$ cat src/rtl/elevator_call_scheduler.sv
// Elevator call scheduler: synchronizes call buttons, keeps a pending-call bitmap and runs
// an up/down sweep FSM. Optional per-floor debounce is enabled with ELEVATOR_CALL_DEBOUNCE_EN.
module elevator_call_scheduler #(
  parameter int NUM_FLOORS      = 10,
  parameter int DEBOUNCE_CYCLES = 16
) (
  input  logic                  clk,
  input  logic                  reset,
  input  logic [NUM_FLOORS-1:0] call_btn,
  input  logic [3:0]            current_floor,
  input  logic                  car_idle,
  output logic [3:0]            target_floor,
  output logic                  target_valid,
  output logic [NUM_FLOORS-1:0] pending,
  output logic                  dir_up
);

  typedef enum logic [1:0] {SCHED_IDLE, SWEEP_UP, SWEEP_DOWN} sched_state_t;

  if (NUM_FLOORS < 1 || NUM_FLOORS > 16 || DEBOUNCE_CYCLES < 2) begin : g_bad_cfg
    $error("elevator_call_scheduler: unsupported NUM_FLOORS or DEBOUNCE_CYCLES");
  end

  logic [NUM_FLOORS-1:0] r_sync1, r_sync2;
  logic [NUM_FLOORS-1:0] w_level;

  // NOTE: sequential state uses non-blocking assignments so every flop samples pre-edge values.
  always_ff @(posedge clk or posedge reset) begin
    if (reset) begin
      r_sync1 <= '0;
      r_sync2 <= '0;
    end else begin
      r_sync1 <= call_btn;
      r_sync2 <= r_sync1;
    end
  end

`ifdef ELEVATOR_CALL_DEBOUNCE_EN
  localparam int CNT_W = $clog2(DEBOUNCE_CYCLES);

  logic [NUM_FLOORS-1:0][CNT_W-1:0] r_db_cnt;
  logic [NUM_FLOORS-1:0]            r_db_level;

  always_ff @(posedge clk or posedge reset) begin
    if (reset) begin
      r_db_cnt   <= '0;
      r_db_level <= '0;
    end else begin
      for (int f = 0; f < NUM_FLOORS; f++) begin
        if (r_sync2[f] == r_db_level[f]) begin
          r_db_cnt[f] <= '0;
        end else if (r_db_cnt[f] == CNT_W'(DEBOUNCE_CYCLES - 1)) begin
          r_db_level[f] <= r_sync2[f];
          r_db_cnt[f]   <= '0;
        end else begin
          r_db_cnt[f] <= r_db_cnt[f] + 1'b1;
        end
      end
    end
  end

  assign w_level = r_db_level;
`else
  assign w_level = r_sync2;
`endif

  // A floor is armed only once its button has been seen released after the synchronizer has
  // flushed, so a button held through reset cannot register until it is pressed again.
  logic [1:0]            r_settle;
  logic [NUM_FLOORS-1:0] r_armed, r_level_d, r_pending;
  logic [NUM_FLOORS-1:0] w_rise, w_clr;
  logic                  w_cur_valid;
  logic [3:0]            w_cur_eff;

  always_ff @(posedge clk or posedge reset) begin
    if (reset) begin
      r_settle  <= '0;
      r_armed   <= '0;
      r_level_d <= '0;
      r_pending <= '0;
    end else begin
      if (!r_settle[1]) r_settle <= r_settle + 2'd1;
      if (r_settle[1])  r_armed  <= r_armed | ~r_sync2;
      r_level_d <= w_level;
      r_pending <= (r_pending | w_rise) & ~w_clr;
    end
  end

  assign w_rise      = w_level & ~r_level_d & r_armed;
  assign w_cur_valid = int'(current_floor) < NUM_FLOORS;
  assign w_cur_eff   = w_cur_valid ? current_floor : 4'(NUM_FLOORS - 1);

  // NOTE: every combinational output gets a default first so no path infers a latch.
  always_comb begin
    w_clr = '0;
    for (int f = 0; f < NUM_FLOORS; f++) begin
      w_clr[f] = car_idle && w_cur_valid && (current_floor == 4'(f));
    end
  end

  // Nearest-call search relative to the (clamped) car position.
  logic       w_has_up, w_has_dn, w_any_above, w_any_below;
  logic [3:0] w_up_sel, w_dn_sel;

  always_comb begin
    w_has_up    = 1'b0;
    w_has_dn    = 1'b0;
    w_any_above = 1'b0;
    w_any_below = 1'b0;
    w_up_sel    = w_cur_eff;
    w_dn_sel    = w_cur_eff;
    for (int f = NUM_FLOORS - 1; f >= 0; f--) begin
      if (r_pending[f] && (4'(f) >= w_cur_eff)) begin
        w_has_up = 1'b1;
        w_up_sel = 4'(f);
      end
    end
    for (int f = 0; f < NUM_FLOORS; f++) begin
      if (r_pending[f] && (4'(f) <= w_cur_eff)) begin
        w_has_dn = 1'b1;
        w_dn_sel = 4'(f);
      end
      if (r_pending[f] && (4'(f) > w_cur_eff)) w_any_above = 1'b1;
      if (r_pending[f] && (4'(f) < w_cur_eff)) w_any_below = 1'b1;
    end
  end

  sched_state_t r_state, w_state_nxt;
  logic [3:0]   r_target, w_target_nxt;
  logic         r_target_vld, w_target_vld_nxt;

  always_ff @(posedge clk or posedge reset) begin
    if (reset) begin
      r_state      <= SCHED_IDLE;
      r_target     <= '0;
      r_target_vld <= 1'b0;
    end else begin
      r_state      <= w_state_nxt;
      r_target     <= w_target_nxt;
      r_target_vld <= w_target_vld_nxt;
    end
  end

  // Direction changes wait for a stopped car; the target tracks the state being entered.
  always_comb begin
    w_state_nxt      = r_state;
    w_target_nxt     = current_floor;
    w_target_vld_nxt = 1'b0;
    case (r_state)
      SCHED_IDLE: begin
        if (car_idle) begin
          if (w_any_above)      w_state_nxt = SWEEP_UP;
          else if (w_any_below) w_state_nxt = SWEEP_DOWN;
        end
      end
      SWEEP_UP: begin
        if (!w_has_up && car_idle) w_state_nxt = w_any_below ? SWEEP_DOWN : SCHED_IDLE;
      end
      SWEEP_DOWN: begin
        if (!w_has_dn && car_idle) w_state_nxt = w_any_above ? SWEEP_UP : SCHED_IDLE;
      end
      default: w_state_nxt = SCHED_IDLE;
    endcase

    if (w_state_nxt == SWEEP_UP && w_has_up) begin
      w_target_nxt     = w_up_sel;
      w_target_vld_nxt = 1'b1;
    end else if (w_state_nxt == SWEEP_DOWN && w_has_dn) begin
      w_target_nxt     = w_dn_sel;
      w_target_vld_nxt = 1'b1;
    end
  end

  assign pending      = r_pending;
  assign target_floor = r_target;
  assign target_valid = r_target_vld;
  assign dir_up       = (r_state == SWEEP_UP);

endmodule
$ cat config.mk
export PLATFORM = asap7
export DESIGN_NAME = elevator_call_scheduler
export DESIGN_NICKNAME = d
export VERILOG_FILES = /design/src/rtl/elevator_call_scheduler.sv
export SDC_FILE = /design/constraint.sdc
export NUM_CORES = 1
export LEC_CHECK = 0
export ABC_AREA = 1
export BUFFER_PORTS_ARGS = -buffer_cell BUFx2_ASAP7_75t_R
export CAP_MARGIN = 10
export CORE_MARGIN = 2.5
export CORE_UTILIZATION = 55
export CORNER = WC
export DETAILED_ROUTE_END_ITERATION = 6
export HOLD_SLACK_MARGIN = 10.0
export PLACE_DENSITY = 0.73
export SKIP_LAST_GASP = 1
export SLEW_MARGIN = 15
export SYNTH_ARGS = -nofsm -noshare
export SYNTH_HDL_FRONTEND = slang
export SYNTH_SLANG_ARGS = --single-unit
$ cat constraint.sdc
# times in ps, capacitances in fF
create_clock -name clk -period 1227 [get_ports clk]
set_input_delay 61.35 -clock clk [delete_from_list [all_inputs] [get_ports clk]]
set_output_delay 61.35 -clock clk [all_outputs]
set_load 0.5 [all_outputs]
==> results of run 1 <==
report_power, final:
| group | total (mW) | leakage (nW) | switching (mW) | internal [mW] |
|---|---|---|---|---|
| Combinational | 0.0401 | 294 | 0.0245 | 0.0153 |
| Clock | 0.0299 | 23.2 | 0.0163 | 0.0136 |
| Sequential | 0.0467 | 158 | 0.00322 | 0.0434 |
| Total | 0.117 | 475 | 0.0440 | 0.0723 |
cells in the final DEF (no fill, tap or decap), drive strengths merged:
cell and n:
INV 79, BUF 77, DFFASRHQN 59, TIEHI 59
NAND2 39, NOR2 33, OAI21 29, AOI21 25
AOI22 9, AO21 8, AND2 8, OR3 7
NAND3 7, AND3 6, OA22 4, OA21 3
OR2 2, XNOR2 1, AND4 1, NOR3 1
OAI22 1
registers in the layout, summed over array words and instances (netlist names):
name	count
r_level_d	10
r_state	2
r_settle	2
r_sync2	10
target_floor	4
target_valid	1
pending	10
r_armed	10
r_sync1	10
metrics by stage:
stage	hold slack [ps]	setup slack [ps]	std cells	area, um2	utilization [%]
4_1_cts	11.1	711	517	55.9	68.7
5_1_grt	10.3	688	524	56.4	69.4
3_3_place_gp	67.3	660	477	52.6	64.7
3_5_place_dp	68.3	651	477	52.6	64.7
6_report	16.6	711	524	56.4	69.4
2_1_floorplan	42.5	749	385	49.1	-
logic make-up after synthesis:
| group | Yosys count |
|---|---|
| AND/OR/NAND/NOR | 104 |
| buffers and inverters | 83 |
| AO/OA/AOI/OAI | 79 |
| flip-flops | 59 |
| XOR/XNOR | 1 |
| other | 1 |
worst reg2reg max path, stage delays in order (launching register included):
cell	delay, ps
DFFASRHQNx1	117
INVx1	50
NAND2x1	46
OAI21x1	35
NOR2x2	28
NAND2x2	26
NOR2x2	24
INVx2	14
OAI21x1	26
AOI21x1	50
INVx3	30
OAI21x1	22
OAI21x1	20
per-layer routing:
layer	track usage [%]	up-vias	routed length, um
M1	-	1210	-
M5	1.64	0	27
M4	2.78	21	89
M3	11.6	145	453
M7	0	-	0
M6	0	0	0
M2	10.8	1715	300
worst min path at each step:
stage / startpoint / end / slack (ps) / depth (start not counted)
CTS: call_btn[0] / r_sync1[0] / 11 / 3
global route: call_btn[5] / r_sync1[5] / 10 / 3
finish: call_btn[5] / r_sync1[5] / 17 / 3
floorplan: call_btn[0] / r_sync1[0] / 42 / 0
global placement: r_sync1[0] / r_sync2[0] / 67 / 1
detailed placement: call_btn[7] / r_sync1[7] / 68 / 1
layout make-up:
type	instances	area, um2
Clock inverter	3	0.248
Timing Repair Buffer	65	4.74
Sequential cell	59	22.4
Clock buffer	12	1.21
Multi-Input combinational cell	184	19.9
Tap cell	66	1.92
Inverter	76	3.48
Fill cell	401	24.9
Tie cell	59	2.58
==> impl_metrics.tcl, run 1 <==
set metrics [dict create \
    synth_commonest_cells "INVx1, DFFASRHQNx1, NAND2x1" \
    area_growth_pct 21.2 \
    cp_slowest_cell "DFFASRHQNx1" \
    yosys_most_used_dff "DFFASRHQNx1" \
    std_cell_rows 33 \
    worstMarginPinSlew_ps 206 \
    synth_simple_gate_area_share_pct 22.2 \
    maxCapViolCount 0 \
    totalWireLength_um 871 \
    path_max_fanout 6 \
    tns_ps 0 \
    clock_latency_ps 93 \
    crit_type "flip-flop to flip-flop" \
    via_count 3091 \
    start_util_pct 57.2 \
    yosysMostFrequentCell "INVx1" \
    finalPower_uw 117 \
    synth_comb_area_leader "simple AND/OR/NAND/NOR gates" \
    via_per_inst 5.90 \
    hp-class "input pin to flip-flop" \
    cp_common_cell "OAI21x1" \
    rsz0062_at_grt "false" \
    fin_crit_sh_pct 42.0 \
    postSynthAreaPerCell_um2 0.142 \
    grt_usage_pct 5.50 \
    pwr_density_cell_nw_per_um2 2070 \
    post-cts-setup-buffers 0 \
    min_period_ps 516 \
    synth_cell_types 28 \
    ys_seq_area_share_pct 48.1 \
    status "completed" \
    cp_slowest_stage_delay_ps 117 \
    drt-pass1-iter-count 3 \
    yosysWarnings 1 \
    grt_pass1_wl_um 1420 \
    drcViolationCount 0 \
    slew_violations 0 \
    drt_iter0_markers 71 \
    slew-limit-headroom_pct 35.5 \
    grt_pass1_vias 2903 \
    crit_cells 12 \
    synth_top_cell_by_area "DFFASRHQNx1" \
    critPathLaunchType "flip-flop" \
    cts_buffers 9 \
    dp_hpwl_um 694 \
    cp_num_buf_inv 3 \
    wl_per_cell_um 1.66 \
    setup_violations 0 \
    layout-drive-gt1-share_pct 25.5 \
    htreeDepth 3 \
    cts.sinks 59 \
    cts_buffer_depth 2 \
    synth_top_area_share_pct 48.1 \
    ios 33 \
    synthAdderAreaFrac_pct 0 \
    tritoncts "done" \
    synth_compound_area_share_pct 20.1 \
    gp_congestion 0.582 \
    required_ps 1289 \
    port_buffers 32 \
    critPathLaunch "pending[5]" \
    die_area_um2 202 \
    cts_resized 0 \
    synth_seq_cells 59 \
    ff2ff_path_depth 12 \
    skew_ps 8.52 \
    irDropWorstVdd_uv 635 \
    path_clk_slew_ps 46 \
    grt_max_degree 34 \
    core_area_um2 81.3 \
    crit_path_end "target_floor[3]" \
    num_antenna_cells 0 \
    synth_area_leaders "DFFASRHQNx1, OAI21x1, INVx1, NAND2x1, AOI21x1" \
    netlist_area_um2 46.5 \
    rr_startpoint "pending[5]" \
    async_flop_share_pct 100 \
    drtAntennaViolNets 0 \
    worstPathCellList "INVx1, NAND2x1, OAI21x1, NOR2x2, NAND2x2, NOR2x2, INVx2, OAI21x1, AOI21x1, INVx3, OAI21x1, OAI21x1" \
    synthCells 327 \
    crit_family "compound AO/OA/AOI/OAI gates" \
    die_h_um 14.2 \
    r2r-end "target_floor[3]" \
    end_kind "flip-flop" \
    final_nets 471 \
    synthXorXnorAreaFrac_pct 0.345 \
    critPathArrivalTime_ps 578 \
    hold_viol_final 0 \
    die_w_um 14.2 \
    grt_overflow 0 \
    holdBufCountCts 25 \
    leakagePower_nw 475 \
    r2r_setup_slack_ps 711 \
    root_buffer "BUFx2" \
    fmax_mhz 1940 \
]
(Power assumes the default switching activity.)
==> inputs of run 2 (changes only) <==
--- a/config.mk
+++ b/config.mk
@@ -9,11 +9,11 @@
 export BUFFER_PORTS_ARGS = -buffer_cell BUFx2_ASAP7_75t_R
 export CAP_MARGIN = 10
 export CORE_MARGIN = 2.5
-export CORE_UTILIZATION = 55
+export CORE_UTILIZATION = 54
 export CORNER = WC
 export DETAILED_ROUTE_END_ITERATION = 6
 export HOLD_SLACK_MARGIN = 10.0
-export PLACE_DENSITY = 0.73
+export PLACE_DENSITY = 0.75
 export SKIP_LAST_GASP = 1
 export SLEW_MARGIN = 15
 export SYNTH_ARGS = -nofsm -noshare
==> constraint.sdc (replaced) <==
# times in ps, capacitances in fF
create_clock -name clk -period 425 [get_ports clk]
set_input_delay 21.25 -clock clk [delete_from_list [all_inputs] [get_ports clk]]
set_output_delay 21.25 -clock clk [all_outputs]
set_load 0.5 [all_outputs]
==> run 2 against run 1 <==
The run now ends with negative setup slack unresolved. Clock power grew to 2.9 times the previous value. Sequential share of layout area down 5.5 points. Clock-buffer cell count shrank 2. First-iteration DRC count decreased by 49%. Sequential power grew to 2.8 times the previous value. Die area increased by 1.2%. Largest cell class unchanged.
==> impl_metrics.tcl, run 2 (synthesis results as in run 1) <==
set metrics [dict create \
    grt_max_degree 42 \
    final_nets 585 \
    worstMarginPinSlew_ps 179 \
    grt_pass1_vias 3530 \
    drtAntennaViolNets 0 \
    std_cell_rows 33 \
    grt_usage_pct 6.22 \
    path_clk_slew_ps 55 \
    final_common_cell "BUFx2" \
    status "complete, but fails checks" \
    slew_violations 0 \
    post-route-worst-setup-slack_ps -45.2 \
    place_area_um2 59.6 \
    num_antenna_cells 0 \
    ff2ff_path_depth 12 \
    hold_viol_final 0 \
    cts_buffers 9 \
    crit_type "flip-flop to flip-flop" \
    tns_ps -221 \
    final_cell_mix "BUFx2, INVx1, DFFASRHQNx1, TIEHIx1, NAND2x1" \
    maxCapViolCount 0 \
    cts.sinks 59 \
    cts_buffer_depth 2 \
    final_area_um2 65.6 \
    critPathArrivalTime_ps 540 \
    pwr_density_cell_nw_per_um2 5790 \
    dp_hpwl_um 773 \
    slew-limit-headroom_pct 44.2 \
    die_w_um 14.3 \
    finalPower_uw 380 \
    critPathLaunchType "flip-flop" \
    path_max_fanout 4 \
    cp_slowest_stage_delay_ps 121 \
    end_kind "flip-flop" \
    layout-drive-gt1-share_pct 41.5 \
    tritoncts "done" \
    drt-pass1-iter-count 3 \
    skew_ps 10.3 \
    cp_slowest_cell "DFFASRHQNx1" \
    htreeDepth 3 \
    via_per_inst 5.57 \
    worstPathCellList "INVx2, NAND2x1, OAI21x1, NOR2x1, NAND2x2, NOR2x2, INVx2, OAI21x1, AOI21x1, BUFx6f, AND2x2, AOI21x1" \
    leakagePower_nw 631 \
    hp-class "input pin to asynchronous set/reset pin" \
    gp_congestion 0.567 \
    setup_violations 6 \
    area_growth_pct 40.9 \
    start_util_pct 56.6 \
    nFillCells 403 \
    core_area_um2 82.3 \
    fmax_mhz 2130 \
    die_area_um2 204 \
    wl_per_cell_um 1.59 \
    drcViolationCount 0 \
    violations "negative setup slack" \
    required_ps 495 \
    whs_ps 9.98 \
    grt_overflow 0 \
    min_period_ps 470 \
    totalWireLength_um 1020 \
    drt_iter0_markers 36 \
    r2r-end "target_floor[2]" \
    grt_pass1_wl_um 1690 \
    crit_family "simple AND/OR/NAND/NOR gates" \
    via_count 3558 \
    ios 33 \
    port_buffers 32 \
    fin_crit_sh_pct 111 \
    cp_num_buf_inv 3 \
    die_h_um 14.3 \
    rsz0062_at_grt "true" \
    r2r_setup_slack_ps -45 \
    irDropWorstVdd_uv 2650 \
    clock_latency_ps 98 \
    root_buffer "BUFx2" \
    rr_startpoint "pending[3]" \
]
==> run 2: cell types whose count changed in the layout (fill, tap and decap cells not counted), sizes merged <==
| cell | delta |
|---|---|
| BUF | +112 |
| INV | +3 |
==> run 2: final cells by class <==
cell class,count,area (um2),share of cell area [%]
tie,59,2.58,3.94
inverter,76,3.51,5.36
sequential,59,22.4,34.1
clock buffer,10,0.860,1.31
timing repair buffer,179,13.6,20.7
multi-input combinational,184,20.2,30.8
clock inverter,6,0.583,0.890
tap,66,1.92,2.94
==> run 2: where the power goes <==
group | internal [mW] | switching, mW | total, mW
sequential | 0.125 | 0.00717 | 0.132
combinational | 0.0752 | 0.0855 | 0.161
clock | 0.0315 | 0.0545 | 0.0860
total | 0.232 | 0.147 | 0.380
==> run 2: how the worst max path moves through the flow <==
stage | from | endpoint | slack [ps] | depth (start not counted)
3_5_place_dp | current_floor[1] | target_floor[1] | -56 | 14
4_1_cts | pending[7] | target_floor[0] | -44 | 12
5_1_grt | pending[7] | target_floor[0] | -65 | 12
6_report | pending[3] | target_floor[2] | -45 | 12
3_3_place_gp | current_floor[1] | target_floor[1] | -50 | 14
2_1_floorplan | pending[1] | target_floor[0] | -34 | 11
==> run 2: metrics by stage <==
stage,worst slack [ps],utilization (%),cells
after floorplan,-34.0,-,385
after global placement,-50.0,72.4,566
after detailed placement,-55.8,72.4,566
after CTS,-44.0,79.2,636
after global routing,-64.9,79.7,639
final,-45.2,79.7,639
==> run 2: repair_timing <==
item	4_1_cts	5_1_grt
setup buffers	4	2
gates resized for setup	5	3
hold endpoints to repair	63	1
setup endpoints to repair	6	7
hold buffers	50	1
pin swaps	8	3
==> run 2: worst min-delay path, delay by kind of cell <==
kind     cells  cell delay [ps]
buf+inv      4              146
==> run 2: layer usage <==
metal / share of wire [%] / wire length (um) / track usage [%] / up-vias
M6: 0 / 0 / 0 / 0
M4: 11 / 108 / 2.16 / 27
M3: 55 / 556 / 13.7 / 198
M2: 32 / 327 / 12.5 / 1895
M1: - / - / - / 1438
M5: 2.2 / 22 / 1.52 / 0
M7: 0 / 0 / 0 / -
==> inputs of run 3 (changes only) <==
--- a/config.mk
+++ b/config.mk
@@ -14,6 +14,7 @@
 export DETAILED_ROUTE_END_ITERATION = 6
 export HOLD_SLACK_MARGIN = 10.0
 export PLACE_DENSITY = 0.75
+export SKIP_CTS_REPAIR_TIMING = 1
 export SKIP_LAST_GASP = 1
 export SLEW_MARGIN = 15
 export SYNTH_ARGS = -nofsm -noshare
==> run 3 against run 2 <==
The flow still finishes with violations (negative setup slack). Clock-buffer cell count is the same. Sequential share of layout area is 0.13 points higher. Combinational power shrank 3%. Flip-flop and latch count did not move. Die area is the same. Non-clock buffer count decreased by 2. Maximum frequency is 0.59% higher. Setup slack improved by 2.7 ps.
==> impl_metrics.tcl, run 3 (synthesis results as in run 1) <==
set metrics [dict create \
    ff2ff_path_depth 11 \
    drt-pass1-iter-count 4 \
    grt_max_degree 42 \
    area_growth_pct 40.3 \
    via_count 3576 \
    totalWireLength_um 1020 \
    place_area_um2 59.6 \
    cts.sinks 59 \
    die_h_um 14.3 \
    die_area_um2 204 \
    slew-limit-headroom_pct 43.7 \
    core_area_um2 82.3 \
    final_cell_mix "BUFx2, INVx1, DFFASRHQNx1, TIEHIx1, NAND2x1" \
    layout-drive-gt1-share_pct 41.3 \
    slew_violations 0 \
    grt_usage_pct 5.63 \
    via_per_inst 5.61 \
    setup_violations 6 \
    gp_congestion 0.567 \
    cts_buffer_depth 2 \
    pwr_density_cell_nw_per_um2 5740 \
    status "complete, but fails checks" \
    final_area_um2 65.3 \
    hold_viol_final 0 \
    critPathLaunchType "flip-flop" \
    whs_ps 11.6 \
    rsz0062_at_grt "true" \
    path_max_fanout 4 \
    irDropWorstVdd_uv 2700 \
    wl_per_cell_um 1.59 \
    leakagePower_nw 629 \
    final_common_cell "BUFx2" \
    ios 33 \
    worstMarginPinSlew_ps 180 \
    critPathArrivalTime_ps 538 \
    final_nets 583 \
    end_kind "flip-flop" \
    die_w_um 14.3 \
    min_period_ps 467 \
    violations "negative setup slack" \
    nFillCells 410 \
    fmax_mhz 2140 \
    cts_buffers 9 \
    crit_type "flip-flop to flip-flop" \
    std_cell_rows 33 \
    drtAntennaViolNets 0 \
    grt_pass1_vias 3202 \
    port_buffers 32 \
    path_clk_slew_ps 57 \
    tritoncts "done" \
    root_buffer "BUFx2" \
    num_antenna_cells 0 \
    post-route-worst-setup-slack_ps -42.5 \
    grt_pass1_wl_um 1520 \
    hp-class "input pin to asynchronous set/reset pin" \
    skew_ps 10.2 \
    drcViolationCount 0 \
    clock_latency_ps 98 \
    fin_crit_sh_pct 110 \
    htreeDepth 3 \
    grt_overflow 0 \
    required_ps 496 \
    dp_hpwl_um 773 \
    start_util_pct 56.6 \
    maxCapViolCount 0 \
    drt_iter0_markers 53 \
]
[run 3: changes by cell type in the layout (fill, tap and decap cells not counted)]
cell,previous run,this run
INVx2,6,7
INVx1,67,66
AND2x2,8,7
NAND2x2,7,6
BUFx2,171,173
AND2x4,0,1
BUFx6f,4,3
NAND2x1,32,33
BUFx3,12,9
[run 3: worst paths after layout]
| check | start | end | slack, ps |
|---|---|---|---|
| worst max-delay path | pending[3] | target_floor[1] | -42 |
| worst min-delay path | reset | r_sync2[6] | 12 |
| worst max register to register | pending[3] | target_floor[1] | -42 |
| worst min register to register | r_sync1[6] | r_sync2[6] | 60 |
| max in group asynchronous | reset | pending[0] | 264 |
| min in group clk | call_btn[9] | r_sync1[9] | 18 |
[run 3: final cells by class]
class	count	area, um2	area share (%)
Timing Repair Buffer	177	13.3	20.4
Inverter	76	3.53	5.40
Clock buffer	10	0.860	1.32
Multi-Input combinational cell	184	20.2	30.9
Clock inverter	6	0.583	0.893
Sequential cell	59	22.4	34.2
Tap cell	66	1.92	2.95
Tie cell	59	2.58	3.95
[run 3: critical path: stages, from the launching register on]
cell,delay (ps)
DFFASRHQNx1,126
AOI21x1,40
NOR2x1,31
NAND3x1,40
NOR2x2,29
AOI21x1,23
INVx2,16
NAND2x2,18
AOI21x1,31
BUFx3,39
AND2x2,31
AOI21x1,17
[run 3: power by group]
part / switching [mW] / internal [mW]
registers: 0.00718 / 0.125
logic: 0.0841 / 0.0711
clock network: 0.0551 / 0.0315
total: 0.146 / 0.228
[run 3: through the flow]
stage                     setup WS [ps]  power (mW)  std cells  setup TNS (ps)  util (%)
after floorplan                   -34.0       0.230        385            -147         -
after global placement            -50.0       0.277        566            -226      72.4
after detailed placement          -55.8       0.279        566            -253      72.4
after CTS                         -50.2       0.362        582            -237      74.1
after global routing              -59.6       0.391        637            -323      79.4
final                             -42.5       0.375        637            -191      79.4
[run 3: per-layer routing]
layer,track usage [%],vias up,wire [um],share of wire [%]
M1,-,1434,-,-
M2,11.7,1936,338,33
M3,12.0,177,554,55
M4,2.09,29,95,9.4
M5,1.41,0,26,2.6
M6,0,0,0,0
M7,0,-,0,0
